**src/rtl/axis_cic_interpolator_if.sv**
```systemverilog
// AXI-Stream sample channel used on both sides of the CIC interpolator.
interface axis_cic_interpolator_if #(
   parameter int WIDTH = 16
);
   logic signed [WIDTH-1:0] tdata;
   logic                    tvalid;
   logic                    tready;

   modport master (output tdata, output tvalid, input tready);
   modport slave  (input tdata, input tvalid, output tready);
endinterface

```
**src/rtl/axis_cic_interpolator.sv**
```systemverilog
// CIC interpolator: combs at input rate, zero-stuff by RATE, integrators at output rate,
// gain removed by an exact arithmetic shift so DC passes unchanged.
module axis_cic_interpolator #(
   parameter int WIDTH      = 16,
   parameter int RATE       = 16,
   parameter int STAGES     = 3,
   parameter int DIFF_DELAY = 1
) (
   input  logic                     aclk,
   input  logic                     arst,
   axis_cic_interpolator_if.slave   s_axis_data,
   axis_cic_interpolator_if.master  m_axis_data,
   output logic                     underrun
);
   localparam int LOG_R  = $clog2(RATE);
   localparam int GROWTH = STAGES * $clog2(RATE * DIFF_DELAY) - LOG_R;
   localparam int IW     = WIDTH + GROWTH;

   logic        [LOG_R-1:0] phase_q, phase_d;
   logic signed [IW-1:0]    dly_q   [STAGES][DIFF_DELAY];
   logic signed [IW-1:0]    integ_q [STAGES];
   logic signed [IW-1:0]    integ_d [STAGES];
   logic signed [IW-1:0]    comb_in [STAGES];
   logic signed [IW-1:0]    comb_acc, integ_acc;
   logic signed [WIDTH-1:0] tdata_q, tdata_d;
   logic                    tvalid_q, underrun_q, underrun_d, started_q;
   logic                    step, frame_start, advance, accept;

   assign step        = !tvalid_q || m_axis_data.tready;
   assign frame_start = (phase_q == '0);
   assign advance     = step && (!frame_start || s_axis_data.tvalid);
   assign accept      = advance && frame_start;
   assign phase_d     = phase_q + LOG_R'(1);
   // Idle before the very first sample is startup, not starvation.
   assign underrun_d  = step && frame_start && !s_axis_data.tvalid && started_q;

   always_comb begin
      comb_acc = IW'(s_axis_data.tdata);
      for (int k = 0; k < STAGES; k++) begin
         comb_in[k] = comb_acc;
         comb_acc   = comb_acc - dly_q[k][DIFF_DELAY-1];
      end
      integ_acc = frame_start ? comb_acc : '0;
      for (int k = 0; k < STAGES; k++) begin
         integ_acc  = integ_acc + integ_q[k];
         integ_d[k] = integ_acc;
      end
      tdata_d = WIDTH'(integ_acc >>> GROWTH);
   end

   always_ff @(posedge aclk or posedge arst) begin
      if (arst) begin
         phase_q    <= '0;
         tdata_q    <= '0;
         tvalid_q   <= 1'b0;
         underrun_q <= 1'b0;
         started_q  <= 1'b0;
         for (int k = 0; k < STAGES; k++) begin
            integ_q[k] <= '0;
            for (int j = 0; j < DIFF_DELAY; j++) begin
               dly_q[k][j] <= '0;
            end
         end
      end else begin
         underrun_q <= underrun_d;
         if (accept) begin
            started_q <= 1'b1;
         end
         if (advance) begin
            phase_q  <= phase_d;
            tdata_q  <= tdata_d;
            tvalid_q <= 1'b1;
            for (int k = 0; k < STAGES; k++) begin
               integ_q[k] <= integ_d[k];
            end
            // Comb delay lines only move on real input samples.
            if (frame_start) begin
               for (int k = 0; k < STAGES; k++) begin
                  dly_q[k][0] <= comb_in[k];
                  for (int j = 1; j < DIFF_DELAY; j++) begin
                     dly_q[k][j] <= dly_q[k][j-1];
                  end
               end
            end
         end else if (step) begin
            tvalid_q <= 1'b0;
         end
      end
   end

   assign s_axis_data.tready = step && frame_start;
   assign m_axis_data.tdata  = tdata_q;
   assign m_axis_data.tvalid = tvalid_q;
   assign underrun           = underrun_q;
endmodule

```
**src/flat_wrapper.sv**
```systemverilog
// flat-port wrapper written by rule: the top's interface ports become plain ports
module axis_cic_interpolator_flat 
#(
   parameter int WIDTH      = 16,
   parameter int RATE       = 16,
   parameter int STAGES     = 3,
   parameter int DIFF_DELAY = 1
)
  (aclk, arst, underrun, s_axis_data_tdata, s_axis_data_tvalid, s_axis_data_tready, m_axis_data_tdata, m_axis_data_tvalid, m_axis_data_tready);
  axis_cic_interpolator_if #(.WIDTH(WIDTH)) s_axis_data_i ();
  axis_cic_interpolator_if #(.WIDTH(WIDTH)) m_axis_data_i ();
  input  logic aclk;
  input  logic arst;
  output logic underrun;
  input wire logic [$bits(s_axis_data_i.tdata)-1:0] s_axis_data_tdata;
  input wire logic [$bits(s_axis_data_i.tvalid)-1:0] s_axis_data_tvalid;
  output wire logic [$bits(s_axis_data_i.tready)-1:0] s_axis_data_tready;
  output wire logic [$bits(m_axis_data_i.tdata)-1:0] m_axis_data_tdata;
  output wire logic [$bits(m_axis_data_i.tvalid)-1:0] m_axis_data_tvalid;
  input wire logic [$bits(m_axis_data_i.tready)-1:0] m_axis_data_tready;
  assign s_axis_data_i.tdata = s_axis_data_tdata;
  assign s_axis_data_i.tvalid = s_axis_data_tvalid;
  assign s_axis_data_tready = s_axis_data_i.tready;
  assign m_axis_data_tdata = m_axis_data_i.tdata;
  assign m_axis_data_tvalid = m_axis_data_i.tvalid;
  assign m_axis_data_i.tready = m_axis_data_tready;
  axis_cic_interpolator #(.WIDTH(WIDTH), .RATE(RATE), .STAGES(STAGES), .DIFF_DELAY(DIFF_DELAY)) u_core (.aclk(aclk), .arst(arst), .s_axis_data(s_axis_data_i), .m_axis_data(m_axis_data_i), .underrun(underrun));
endmodule
```
**config.mk**
```make
export PLATFORM = asap7
export DESIGN_NAME = axis_cic_interpolator_flat
export DESIGN_NICKNAME = d
export VERILOG_FILES = /design/src/rtl/axis_cic_interpolator_if.sv /design/src/rtl/axis_cic_interpolator.sv /design/src/flat_wrapper.sv
export SDC_FILE = /design/constraint.sdc
export NUM_CORES = 1
export LEC_CHECK = 0
export ABC_CLOCK_PERIOD_IN_PS = 2390
export BUFFER_PORTS_ARGS = -buffer_cell BUFx2_ASAP7_75t_R
export CAP_MARGIN = 20
export CORE_UTILIZATION = 47
export CORNER = TC
export CTS_CLUSTER_SIZE = 30
export DETAILED_ROUTE_END_ITERATION = 10
export PLACE_DENSITY = 0.65
export SYNTH_ARGS = -nofsm -noshare
export SYNTH_HDL_FRONTEND = slang
export SYNTH_SLANG_ARGS = --single-unit
```
**constraint.sdc**
```tcl
# times in ps, capacitances in fF
create_clock -name aclk -period 2390 [get_ports aclk]
set_clock_uncertainty 15 [all_clocks]
set_input_delay 478 -clock aclk [delete_from_list [all_inputs] [get_ports aclk]]
set_output_delay 478 -clock aclk [all_outputs]
set_load 2 [all_outputs]
```
Word level (Yosys, flattened, before mapping)
Cells that the tools add are included.
{ "totals": {"output_inout_bits": 19, "inputBits": 20, "ff_bits": 159} }
{ "op_classes": {"addsub": 7, "muxes": 3, "n_reduce_logical": 13} }
{ "op_table": {"columns": ["op", "count"], "rows": [
  ["$add 24x24->24", 3],
  ["$sub 24x24->24", 2],
  ["$mux 24", 1],
  ["$sub 16x16->17", 1],
  ["$logic_and 1x1->1", 5],
  ["$add 4x1->4 const B", 1],
  ["$logic_not 4->1", 1],
  ["$logic_not 1->1", 3],
  ["$logic_or 1x1->1", 2],
  ["$mux 1", 2],
  ["$reduce_and 2->1", 1],
  ["$reduce_bool 2->1", 1]
]} }

Logic depth before layout (Yosys ltp)
Gate-level depths: netlist of the first run.
{ "depth": {"word_depth": 7, "mapped_depth": 43, "depth_no_buf": 43} }

Worst setup path before layout of the first run
Ideal clock, no wire load.
{ "synth_path": {"path_kind": "input port to flip-flop", "startpoint": "input s_axis_data_tdata[1]", "endpoint": "register u_core.tdata_q[15] (netlist: u_core.m_axis_data.tdata[15])", "t_arrival_ps": 1824.3, "path_slack_ps": 522.9, "stages": 40, "path_buffers": 0, "setup_ps": 27.8, "cell_sequence": "INVx1 > FAx1 > FAx1 > FAx1 > INVx1 > FAx1 > XNOR2x2 > OR3x1 > AND2x2 > FAx1 > XOR2x2 > XOR2x2 > OR2x2 > MAJx2 > FAx1 > FAx1 > OR2x2 > INVx1 > [... 4 more ...] > MAJx2 > MAJx2 > AO32x1 > OR3x1 > XNOR2x2 > MAJx2 > MAJx2 > MAJx2 > MAJx2 > MAJx2 > MAJx2 > INVx1 > FAx1 > INVx1 > MAJx2 > AND4x1 > AO21x2 > XNOR2x1"} }
{ "synth_lines": {"columns": ["element", "line_no", "rtl"], "rows": [
  ["start: declaration", "flat_wrapper.sv:15", "input wire logic [$bits(s_axis_data_i.tdata)-1:0] s_axis_data_tdata;"],
  ["end signal: assignment", "axis_cic_interpolator.sv:71", "tdata_q <= tdata_d;"],
  ["end: declaration", "axis_cic_interpolator.sv:25", "logic signed [WIDTH-1:0] tdata_q, tdata_d;"]
]} }

==> qor.yml, run 1 <==
outcome: "completed"
die_y_um: 22.53
place.detailed.instances: 1726
critPathSlowestCell: "FAx1_ASAP7_75t_R"
cts_buffers: 17
critical_path.most_common_cell: "MAJx2_ASAP7_75t_R"
final_max_slew_viol_count: 0
synth_ff_type: "DFFASRHQNx1_ASAP7_75t_R"
finalWeightedCongestion: 0.5676
tritoncts_clock_tree: "done"
io_pins: 39
wl_per_cell_um: 2.034
cts-root-buf: "BUFx4_ASAP7_75t_R"
cp-start-kind: "primary input"
worst-path-buf-inv: 6
fin_area_um2: 211.0
tightestPinTransition_ps: 238.0
max_stage_delay_ps: 115
synth.ff_latch_count: 130
design.die.area_um2: 507.7
viasPerCell: 7.644
achievable-frequency_mhz: 530.5
yosys.area_share.adder: 0.08101
timing.critical_path.to_type: "flip-flop"
maximum_number_of_pins_on_one_net_before_global_route_repair: 71
ctsHtreeMaxLevel: 4
placed_area_um2: 205.6
netlist_area_um2: 198.2
clk_latency_ps: 88
fillerInstances: 2169
grt.overflow.total: 0
via_count_of_the_first_global_routing_pass: 12150
postCtsSetupRepairBufs: 0
holdBufCountCts: 0
cts_sinks: 130
die-width_um: 22.53
post_cts.resized_instances: 0
worstPathArrival_ps: 1932
io_buffers: 38
drcViolationCount: 0
yosys_warnings: 1
final-hold-violation-count: 0
share_of_post_route_cells_with_drive_strength_above_1: 0.3920
synth-compound-area-share: 0.2511
cap_violations: 0
async_reset_ff_frac: 1.000
grt_first_pass_wirelength_mm: 5.831
worst_hold_slack_ps: 41.41
post-route-min-period_ps: 1885
hold_class: "flip-flop to flip-flop"
row_count: 75
timing.final.crit_share: 0.7887
hpwl_mm: 2.641
yosys.area_share.xor_xnor: 0.1362
synth-seq-area-share: 0.2487
diodes: 0
grt_setup_unrepaired: "false"
criticalPathCategory: "primary input to flip-flop"
detail_route.wirelength_mm: 3.574
worst_path_dominant_cell_family: "adder cells"
final-setup-viol-count: 0
netlist-cell-type-count: 48
synth_top_area_share: 0.2487
critical_path.max_fanout: 6
total_area_of_sequential_cells_um2: 49.28
required_ps: 2437
multi_input_area_um2: 137.6
design.final.nets: 1648
dominant_combinational_cell_family_by_area_after_synthesis: "compound AO/OA/AOI/OAI gates"
drt-pass1-iter-count: 3
clkSlewWorstSetupHoldPaths_ps: 15
max_slew_margin: 0.2563
timing.setup.tns_ps: 0
ctsLongestPathBuffers: 2
placeableCoreArea_um2: 414.4
synth.top_cells.by_area: "DFFASRHQNx1_ASAP7_75t_R, XNOR2x2_ASAP7_75t_R, NAND2x1_ASAP7_75t_R, OA21x2_ASAP7_75t_R, MAJx2_ASAP7_75t_R"
flow.area_growth_from_synthesis_pct: 6.482
final_antenna_net_count: 0
start_util: 0.4781
via_count: 13430
synth.largest_area_cell: "DFFASRHQNx1_ASAP7_75t_R"
synthSimpleGateAreaFrac: 0.2262
grt_use_total: 0.08630
synthesis.instances: 1477
layoutNonFillerInstCount: 1757
drtIter0Drc: 266
syn_area_per_cell_um2: 0.1342
## cell usage after synthesis (5+ instances only)
cell / instances
NOR3x1_ASAP7_75t_R: 5
OA21x2_ASAP7_75t_R: 97
AND5x1_ASAP7_75t_R: 6
AO22x1_ASAP7_75t_R: 11
NOR2x1_ASAP7_75t_R: 61
AND4x1_ASAP7_75t_R: 26
AO32x1_ASAP7_75t_R: 9
OAI21x1_ASAP7_75t_R: 26
OAI22x1_ASAP7_75t_R: 6
OR5x1_ASAP7_75t_R: 6
AO21x1_ASAP7_75t_R: 100
AOI22x1_ASAP7_75t_R: 6
MAJx2_ASAP7_75t_R: 71
NAND2x1_ASAP7_75t_R: 114
XNOR2x2_ASAP7_75t_R: 118
AO211x2_ASAP7_75t_R: 16
OA211x2_ASAP7_75t_R: 30
OA31x2_ASAP7_75t_R: 7
XOR2x2_ASAP7_75t_R: 47
AO31x2_ASAP7_75t_R: 16
BUFx6f_ASAP7_75t_R: 6
FAx1_ASAP7_75t_R: 33
AOI21x1_ASAP7_75t_R: 26
AOI221x1_ASAP7_75t_R: 6
AND3x1_ASAP7_75t_R: 41
AO221x1_ASAP7_75t_R: 14
OR3x1_ASAP7_75t_R: 47
BUFx2_ASAP7_75t_R: 67
DFFASRHQNx1_ASAP7_75t_R: 130
INVx1_ASAP7_75t_R: 120
AOI211x1_ASAP7_75t_R: 13
OR2x2_ASAP7_75t_R: 30
OR4x1_ASAP7_75t_R: 25
NAND3x1_ASAP7_75t_R: 14
AND2x2_ASAP7_75t_R: 99
OA22x2_ASAP7_75t_R: 7
## placed cells by master, fill, tap and decap left out, types with 6 or more instances in the layout
master	count
AND2x2_ASAP7_75t_R	99
AND3x1_ASAP7_75t_R	41
AND4x1_ASAP7_75t_R	26
AND5x1_ASAP7_75t_R	6
AO211x2_ASAP7_75t_R	16
AO21x1_ASAP7_75t_R	100
AO221x1_ASAP7_75t_R	14
AO22x1_ASAP7_75t_R	11
AO31x2_ASAP7_75t_R	16
AO32x1_ASAP7_75t_R	9
AOI211x1_ASAP7_75t_R	13
AOI21x1_ASAP7_75t_R	26
AOI221x1_ASAP7_75t_R	6
AOI22x1_ASAP7_75t_R	6
BUFx10_ASAP7_75t_R	18
BUFx2_ASAP7_75t_R	38
BUFx3_ASAP7_75t_R	7
DFFASRHQNx1_ASAP7_75t_R	130
FAx1_ASAP7_75t_R	33
INVx1_ASAP7_75t_R	119
MAJx2_ASAP7_75t_R	71
NAND2x1_ASAP7_75t_R	114
NAND3x1_ASAP7_75t_R	14
NOR2x1_ASAP7_75t_R	61
OA211x2_ASAP7_75t_R	30
OA21x2_ASAP7_75t_R	97
OA22x2_ASAP7_75t_R	7
OA31x2_ASAP7_75t_R	7
OAI21x1_ASAP7_75t_R	26
OAI22x1_ASAP7_75t_R	6
OR2x2_ASAP7_75t_R	30
OR3x1_ASAP7_75t_R	47
OR4x1_ASAP7_75t_R	25
OR5x1_ASAP7_75t_R	6
TIEHIx1_ASAP7_75t_R	130
XNOR2x2_ASAP7_75t_R	118
XOR2x2_ASAP7_75t_R	47
## metrics by stage
step / utilization / worst slack [ps]
2_1_floorplan: - / 522.9
3_3_place_gp: 0.4962 / 429.5
3_5_place_dp: 0.4962 / 415.6
6_report: 0.5091 / 504.9
4_1_cts: 0.5091 / 507.9
5_1_grt: 0.5091 / 452.4
## layer usage
layer / global-route usage / routed length, µm / part of all wire / vias up
M1: - / - / - / 5196
M2: 0.2025 / 1493 / 0.42 / 7743
M3: 0.1809 / 1846 / 0.52 / 433
M4: 0.01432 / 164 / 0.046 / 58
M5: 0.02099 / 69 / 0.019 / 0
M6: 0 / 0 / 0 / 0
M7: 0 / 0 / 0 / -
## registers in the layout (all words and copies together), names as in the netlist
signal and count:
u_core.integ_q 56, u_core.dly_q 51, u_core.m_axis_data.tdata 16, u_core.phase_q 4, u_core.m_axis_data.tvalid 1, u_core.started_q 1
u_core.underrun 1
## cells by family after synthesis
kind of cell,count (synthesis)
compound gates,401
xor+xnor,168
fa+ha+maj,104
buf+inv,195
flops,130
other cells,1
simple gates,478
## path summary, 6_finish.rpt
check	end	startpoint	slack, ps	depth (start not counted)
setup reg to reg	u_core.m_axis_data.tdata[15]$_DFFE_PP0P_	u_core.dly_q[48]$_DFFE_PP0P_	842	39
hold reg to reg	u_core.started_q$_DFFE_PP0P_	u_core.started_q$_DFFE_PP0P_	41	1
hold / removal	u_core.started_q$_DFFE_PP0P_	u_core.started_q$_DFFE_PP0P_	41	1
max in group asynchronous	u_core.m_axis_data.tdata[5]$_DFFE_PP0P_	arst	1771	3
setup / recovery	u_core.m_axis_data.tdata[15]$_DFFE_PP0P_	s_axis_data_tdata[0]	505	40
min in group asynchronous	u_core.dly_q[48]$_DFFE_PP0P_	arst	395	2
## cell type report
class | count | share of cell area
inverters | 120 | 0.02508
clock buffers | 22 | 0.02038
well taps | 150 | 0.02073
tie cells | 130 | 0.02695
flip-flops and latches | 130 | 0.2336
repair buffers | 45 | 0.01603
clock inverters | 9 | 0.005044
multi-input cells | 1151 | 0.6522
Power of run 1 is left out: the tool's default activity adds up to more than one toggle a clock period on the data nets, which glitch-free logic cannot reach.
==> run 2: changes to the inputs <==
--- a/config.mk
+++ b/config.mk
@@ -5,7 +5,7 @@
 export SDC_FILE = /design/constraint.sdc
 export NUM_CORES = 1
 export LEC_CHECK = 0
-export ABC_CLOCK_PERIOD_IN_PS = 2390
+export ABC_CLOCK_PERIOD_IN_PS = 1940
 export BUFFER_PORTS_ARGS = -buffer_cell BUFx2_ASAP7_75t_R
 export CAP_MARGIN = 20
 export CORE_UTILIZATION = 47
==> constraint.sdc (replaced) <==
# times in ps, capacitances in fF
create_clock -name aclk -period 1940 [get_ports aclk]
set_clock_uncertainty 15 [all_clocks]
set_input_delay 388 -clock aclk [delete_from_list [all_inputs] [get_ports aclk]]
set_output_delay 388 -clock aclk [all_outputs]
set_load 2 [all_outputs]
==> run 2 against run 1 <==
Compared with the run above:
- core utilization barely moved
- sequential share of layout area barely moved
- register-to-register slack got worse by 370 ps
- final cell count rose by 0.23%
- critical path type unchanged
- largest cell class unchanged
- highest routed layer unchanged
==> qor.yml, run 2 (synthesis results as in run 1) <==
final_antenna_net_count: 0
tightestPinTransition_ps: 241.8
worstHoldPathCells: 1
rr_worst_depth: 40
wl_per_cell_um: 2.033
die-width_um: 22.53
most_frequent_cells_in_the_layout: "DFFASRHQNx1_ASAP7_75t_R, TIEHIx1_ASAP7_75t_R, INVx1_ASAP7_75t_R"
hpwl_mm: 2.643
holdBufCountCts: 0
start_util: 0.4781
max_stage_delay_ps: 84
utilization: 0.5094
diodes: 0
ctsLongestPathBuffers: 2
detail_route.wirelength_mm: 3.580
drt-pass1-iter-count: 4
outcome: "completed"
flow.area_growth_from_synthesis_pct: 6.541
grt_first_pass_wirelength_mm: 5.859
grt_setup_unrepaired: "false"
postCtsSetupRepairBufs: 0
cp-start-kind: "primary input"
via_count: 13400
io_buffers: 38
cts_buffers: 17
grt_util_m2: 0.2011
achievable-frequency_mhz: 584.9
placeableCoreArea_um2: 414.4
post_cts.resized_instances: 0
clk_latency_ps: 91
final_max_slew_viol_count: 0
via_count_of_the_first_global_routing_pass: 12210
viasPerCell: 7.609
design.final.nets: 1651
die_y_um: 22.53
fillerInstances: 2189
timing.critical_path.to_type: "flip-flop"
maximum_number_of_pins_on_one_net_before_global_route_repair: 79
cts_sinks: 130
share_of_post_route_cells_with_drive_strength_above_1: 0.3935
grt-busiest-layer: "M2"
worstPathArrival_ps: 1758
ctsHtreeMaxLevel: 4
grt.overflow.total: 0
drcViolationCount: 0
criticalPathCategory: "primary input to flip-flop"
clkSlewWorstSetupHoldPaths_ps: 15
rrSetupSlack_ps: 474
timing.setup.tns_ps: 0
critical_path.most_common_cell: "MAJx2_ASAP7_75t_R"
max_slew_margin: 0.2444
post-route-min-period_ps: 1710
design.die.area_um2: 507.7
io_pins: 39
place.detailed.instances: 1729
hold_class: "flip-flop to flip-flop"
total_area_of_sequential_cells_um2: 49.28
global_route.usage.m3: 0.1815
top_register: "u_core.integ_q"
required_ps: 1988
drtIter0Drc: 277
use_m4: 0.02190
cap_violations: 0
multi_input_area_um2: 137.6
finalWeightedCongestion: 0.5658
tritoncts_clock_tree: "done"
final-hold-violation-count: 0
critical_path.max_fanout: 6
cts-root-buf: "BUFx4_ASAP7_75t_R"
timing.final.crit_share: 0.8813
largest_register_ffs: 56
grt_use_total: 0.08752
final-setup-viol-count: 0
layoutNonFillerInstCount: 1761
critPathSlowestCell: "FAx1_ASAP7_75t_R"
worst_hold_slack_ps: 39.68
row_count: 75
## run 2: cell types whose count changed in the layout (fill, tap and decap cells not counted)
cell                      change
BUFx10_ASAP7_75t_R            +1
BUFx2_ASAP7_75t_R             +3
BUFx3_ASAP7_75t_R             +3
CKINVDCx6p67_ASAP7_75t_R      -1
INVx3_ASAP7_75t_R             +1
INVx4_ASAP7_75t_R             -1
INVx5_ASAP7_75t_R             -2
## run 2: path summary, 6_finish.rpt
kind,start,to
max,s_axis_data_tdata[0],u_core.m_axis_data.tdata[15]$_DFFE_PP0P_
min,u_core.started_q$_DFFE_PP0P_,u_core.started_q$_DFFE_PP0P_
max reg2reg,u_core.dly_q[48]$_DFFE_PP0P_,u_core.m_axis_data.tdata[15]$_DFFE_PP0P_
min reg2reg,u_core.started_q$_DFFE_PP0P_,u_core.started_q$_DFFE_PP0P_
max in group asynchronous,arst,u_core.integ_q[6]$_DFFE_PP0P_
min in group asynchronous,arst,u_core.dly_q[48]$_DFFE_PP0P_
## run 2: per-layer routing
metal	vias up	routed length [µm]
M6	0	0
M7	-	0
M2	7716	1458
M5	0	59
M4	46	209
M1	5205	-
M3	432	1852
## run 2: worst max-delay path: cells and delay by family
kind / cells / cell delay [ps]
compound gates: 3 / 90
buf+inv: 7 / 139
simple gates: 6 / 169
fa+ha+maj: 21 / 835
xor+xnor: 4 / 128
## run 2: layout make-up
cell class | count | area share
tie cells | 130 | 0.02693
inverters | 120 | 0.02507
clock buffers | 26 | 0.02238
multi-input cells | 1151 | 0.6519
well taps | 150 | 0.02072
flip-flops and latches | 130 | 0.2334
clock inverters | 6 | 0.002348
repair buffers | 48 | 0.01727
## run 2: metrics by stage
step                      area, µm²  setup WS, ps
after global routing          211.1         186.3
after floorplan               203.8         162.9
after global placement        205.9         150.6
final                         211.1         230.3
after CTS                     211.1         238.8
after detailed placement      205.9         139.3
Power of run 2 is left out for the same reason.
==> run 3: changes to the inputs <==
--- a/config.mk
+++ b/config.mk
@@ -13,6 +13,7 @@
 export CTS_CLUSTER_SIZE = 30
 export DETAILED_ROUTE_END_ITERATION = 10
 export PLACE_DENSITY = 0.65
+export RECOVER_POWER = 50
 export SYNTH_ARGS = -nofsm -noshare
 export SYNTH_HDL_FRONTEND = slang
 export SYNTH_SLANG_ARGS = --single-unit
==> run 3 against run 2 <==
Compared with the run above:
- maximum frequency increased by 0.12%
- critical path type unchanged
- final cell count unchanged
- via count increased by 0.17%
- the run now ends with capacitance limit, slew limit unresolved
- first-iteration DRC count decreased by 5.1%
- sequential share of layout area about the same
- clock-buffer cell count unchanged
- wire length about the same
==> qor.yml, run 3 (synthesis results as in run 1) <==
outcome: "finished, violations left"
failed_checks: "capacitance limit, slew limit"
most_frequent_cells_in_the_layout: "DFFASRHQNx1_ASAP7_75t_R, TIEHIx1_ASAP7_75t_R, INVx1_ASAP7_75t_R"
tritoncts_clock_tree: "done"
row_count: 75
max_stage_delay_ps: 83
achievable-frequency_mhz: 585.6
design.die.area_um2: 507.7
clk_latency_ps: 90
postCtsSetupRepairBufs: 0
design.final.nets: 1651
fillerInstances: 2189
cts_buffers: 17
diodes: 0
finalWeightedCongestion: 0.5658
top_register: "u_core.integ_q"
utilization: 0.5092
critical_path.max_fanout: 6
grt_first_pass_wirelength_mm: 5.859
timing.critical_path.to_type: "flip-flop"
required_ps: 1988
holdBufCountCts: 0
timing.final.crit_share: 0.8802
cp-start-kind: "primary input"
final-hold-violation-count: 0
die_y_um: 22.53
largest_register_ffs: 56
final_antenna_net_count: 0
drt-pass1-iter-count: 4
hold_class: "flip-flop to flip-flop"
ctsHtreeMaxLevel: 4
final_max_slew_viol_count: 79
worstPathArrival_ps: 1756
criticalPathCategory: "primary input to flip-flop"
wl_m3_mm: 1.851
cts_sinks: 130
drcViolationCount: 0
io_pins: 39
critical_path.most_common_cell: "MAJx2_ASAP7_75t_R"
max_slew_margin: -1.359
clkSlewWorstSetupHoldPaths_ps: 15
hpwl_mm: 2.643
grt_setup_unrepaired: "false"
io_buffers: 38
viasPerCell: 7.622
ctsLongestPathBuffers: 2
cts-root-buf: "BUFx4_ASAP7_75t_R"
die-width_um: 22.53
maximum_number_of_pins_on_one_net_before_global_route_repair: 79
critPathSlowestCell: "FAx1_ASAP7_75t_R"
cap_violations: 1
routed-wl-m4_um: 206
multi_input_area_um2: 137.6
via_count_of_the_first_global_routing_pass: 12210
tightestPinTransition_ps: 754.9
flow.area_growth_from_synthesis_pct: 6.497
detail_route.wirelength.m2_mm: 1.459
start_util: 0.4781
via_count: 13420
grt.overflow.total: 0
grt_use_total: 0.08752
timing.setup.tns_ps: 0
post_cts.resized_instances: 0
post-route-min-period_ps: 1708
wl_per_cell_um: 2.031
final-setup-viol-count: 0
rrSetupSlack_ps: 476
placeableCoreArea_um2: 414.4
drtIter0Drc: 263
detail_route.wirelength_mm: 3.577
total_area_of_sequential_cells_um2: 49.28
share_of_post_route_cells_with_drive_strength_above_1: 0.3929
run 3: cell count changes in the layout (fill, tap and decap cells not counted):
cell               before  now
BUFx3_ASAP7_75t_R      10    7
INVx1_ASAP7_75t_R     119  120
INVx4_ASAP7_75t_R       3    2
BUFx2_ASAP7_75t_R      41   44
run 3: worst max-delay path, delay by kind of cell:
| family | cells | cell delay [ps] |
|---|---|---|
| buffers and inverters | 7 | 139 |
| AND/OR/NAND/NOR | 6 | 169 |
| adder cells (fa/ha/maj) | 21 | 833 |
| XOR/XNOR | 4 | 128 |
| AO/OA/AOI/OAI | 3 | 90 |
run 3: through the flow:
step                std cells  setup WS [ps]  hold WS (ps)  instance area [µm²]
finish                   1761          232.4         39.68                211.0
global route             1761          185.9         42.15                211.0
CTS                      1761          238.8         39.93                211.1
detailed placement       1729          139.3         39.74                205.9
global placement         1729          150.6         40.21                205.9
floorplan                1606          162.9         38.01                203.8
run 3: area by class of cell:
type,instances,area share
repair buffers,48,0.01707
clock inverters,6,0.002349
clock buffers,26,0.02238
inverters,120,0.02487
well taps,150,0.02073
tie cells,130,0.02694
multi-input cells,1151,0.6521
flip-flops and latches,130,0.2335
run 3: path summary, 6_finish.rpt:
check                           depth (start not counted)                                        to                    startpoint
worst max register to register                         40  u_core.m_axis_data.tdata[15]$_DFFE_PP0P_  u_core.dly_q[48]$_DFFE_PP0P_
worst max-delay path                                   41  u_core.m_axis_data.tdata[15]$_DFFE_PP0P_          s_axis_data_tdata[0]
worst min register to register                          1              u_core.started_q$_DFFE_PP0P_  u_core.started_q$_DFFE_PP0P_
max in group asynchronous                               3             u_core.integ_q[6]$_DFFE_PP0P_                          arst
min in group asynchronous                               2              u_core.dly_q[48]$_DFFE_PP0P_                          arst
worst min-delay path                                    1              u_core.started_q$_DFFE_PP0P_  u_core.started_q$_DFFE_PP0P_
run 3: routing by layer:
| metal | track usage | vias up | part of all wire |
|---|---|---|---|
| M7 | 0 | - | 0 |
| M6 | 0 | 0 | 0 |
| M5 | 0.02091 | 0 | 0.016 |
| M4 | 0.02190 | 48 | 0.058 |
| M3 | 0.1815 | 450 | 0.52 |
| M2 | 0.2011 | 7719 | 0.41 |
| M1 | - | 5205 | - |
Power of run 3 is left out for the same reason.
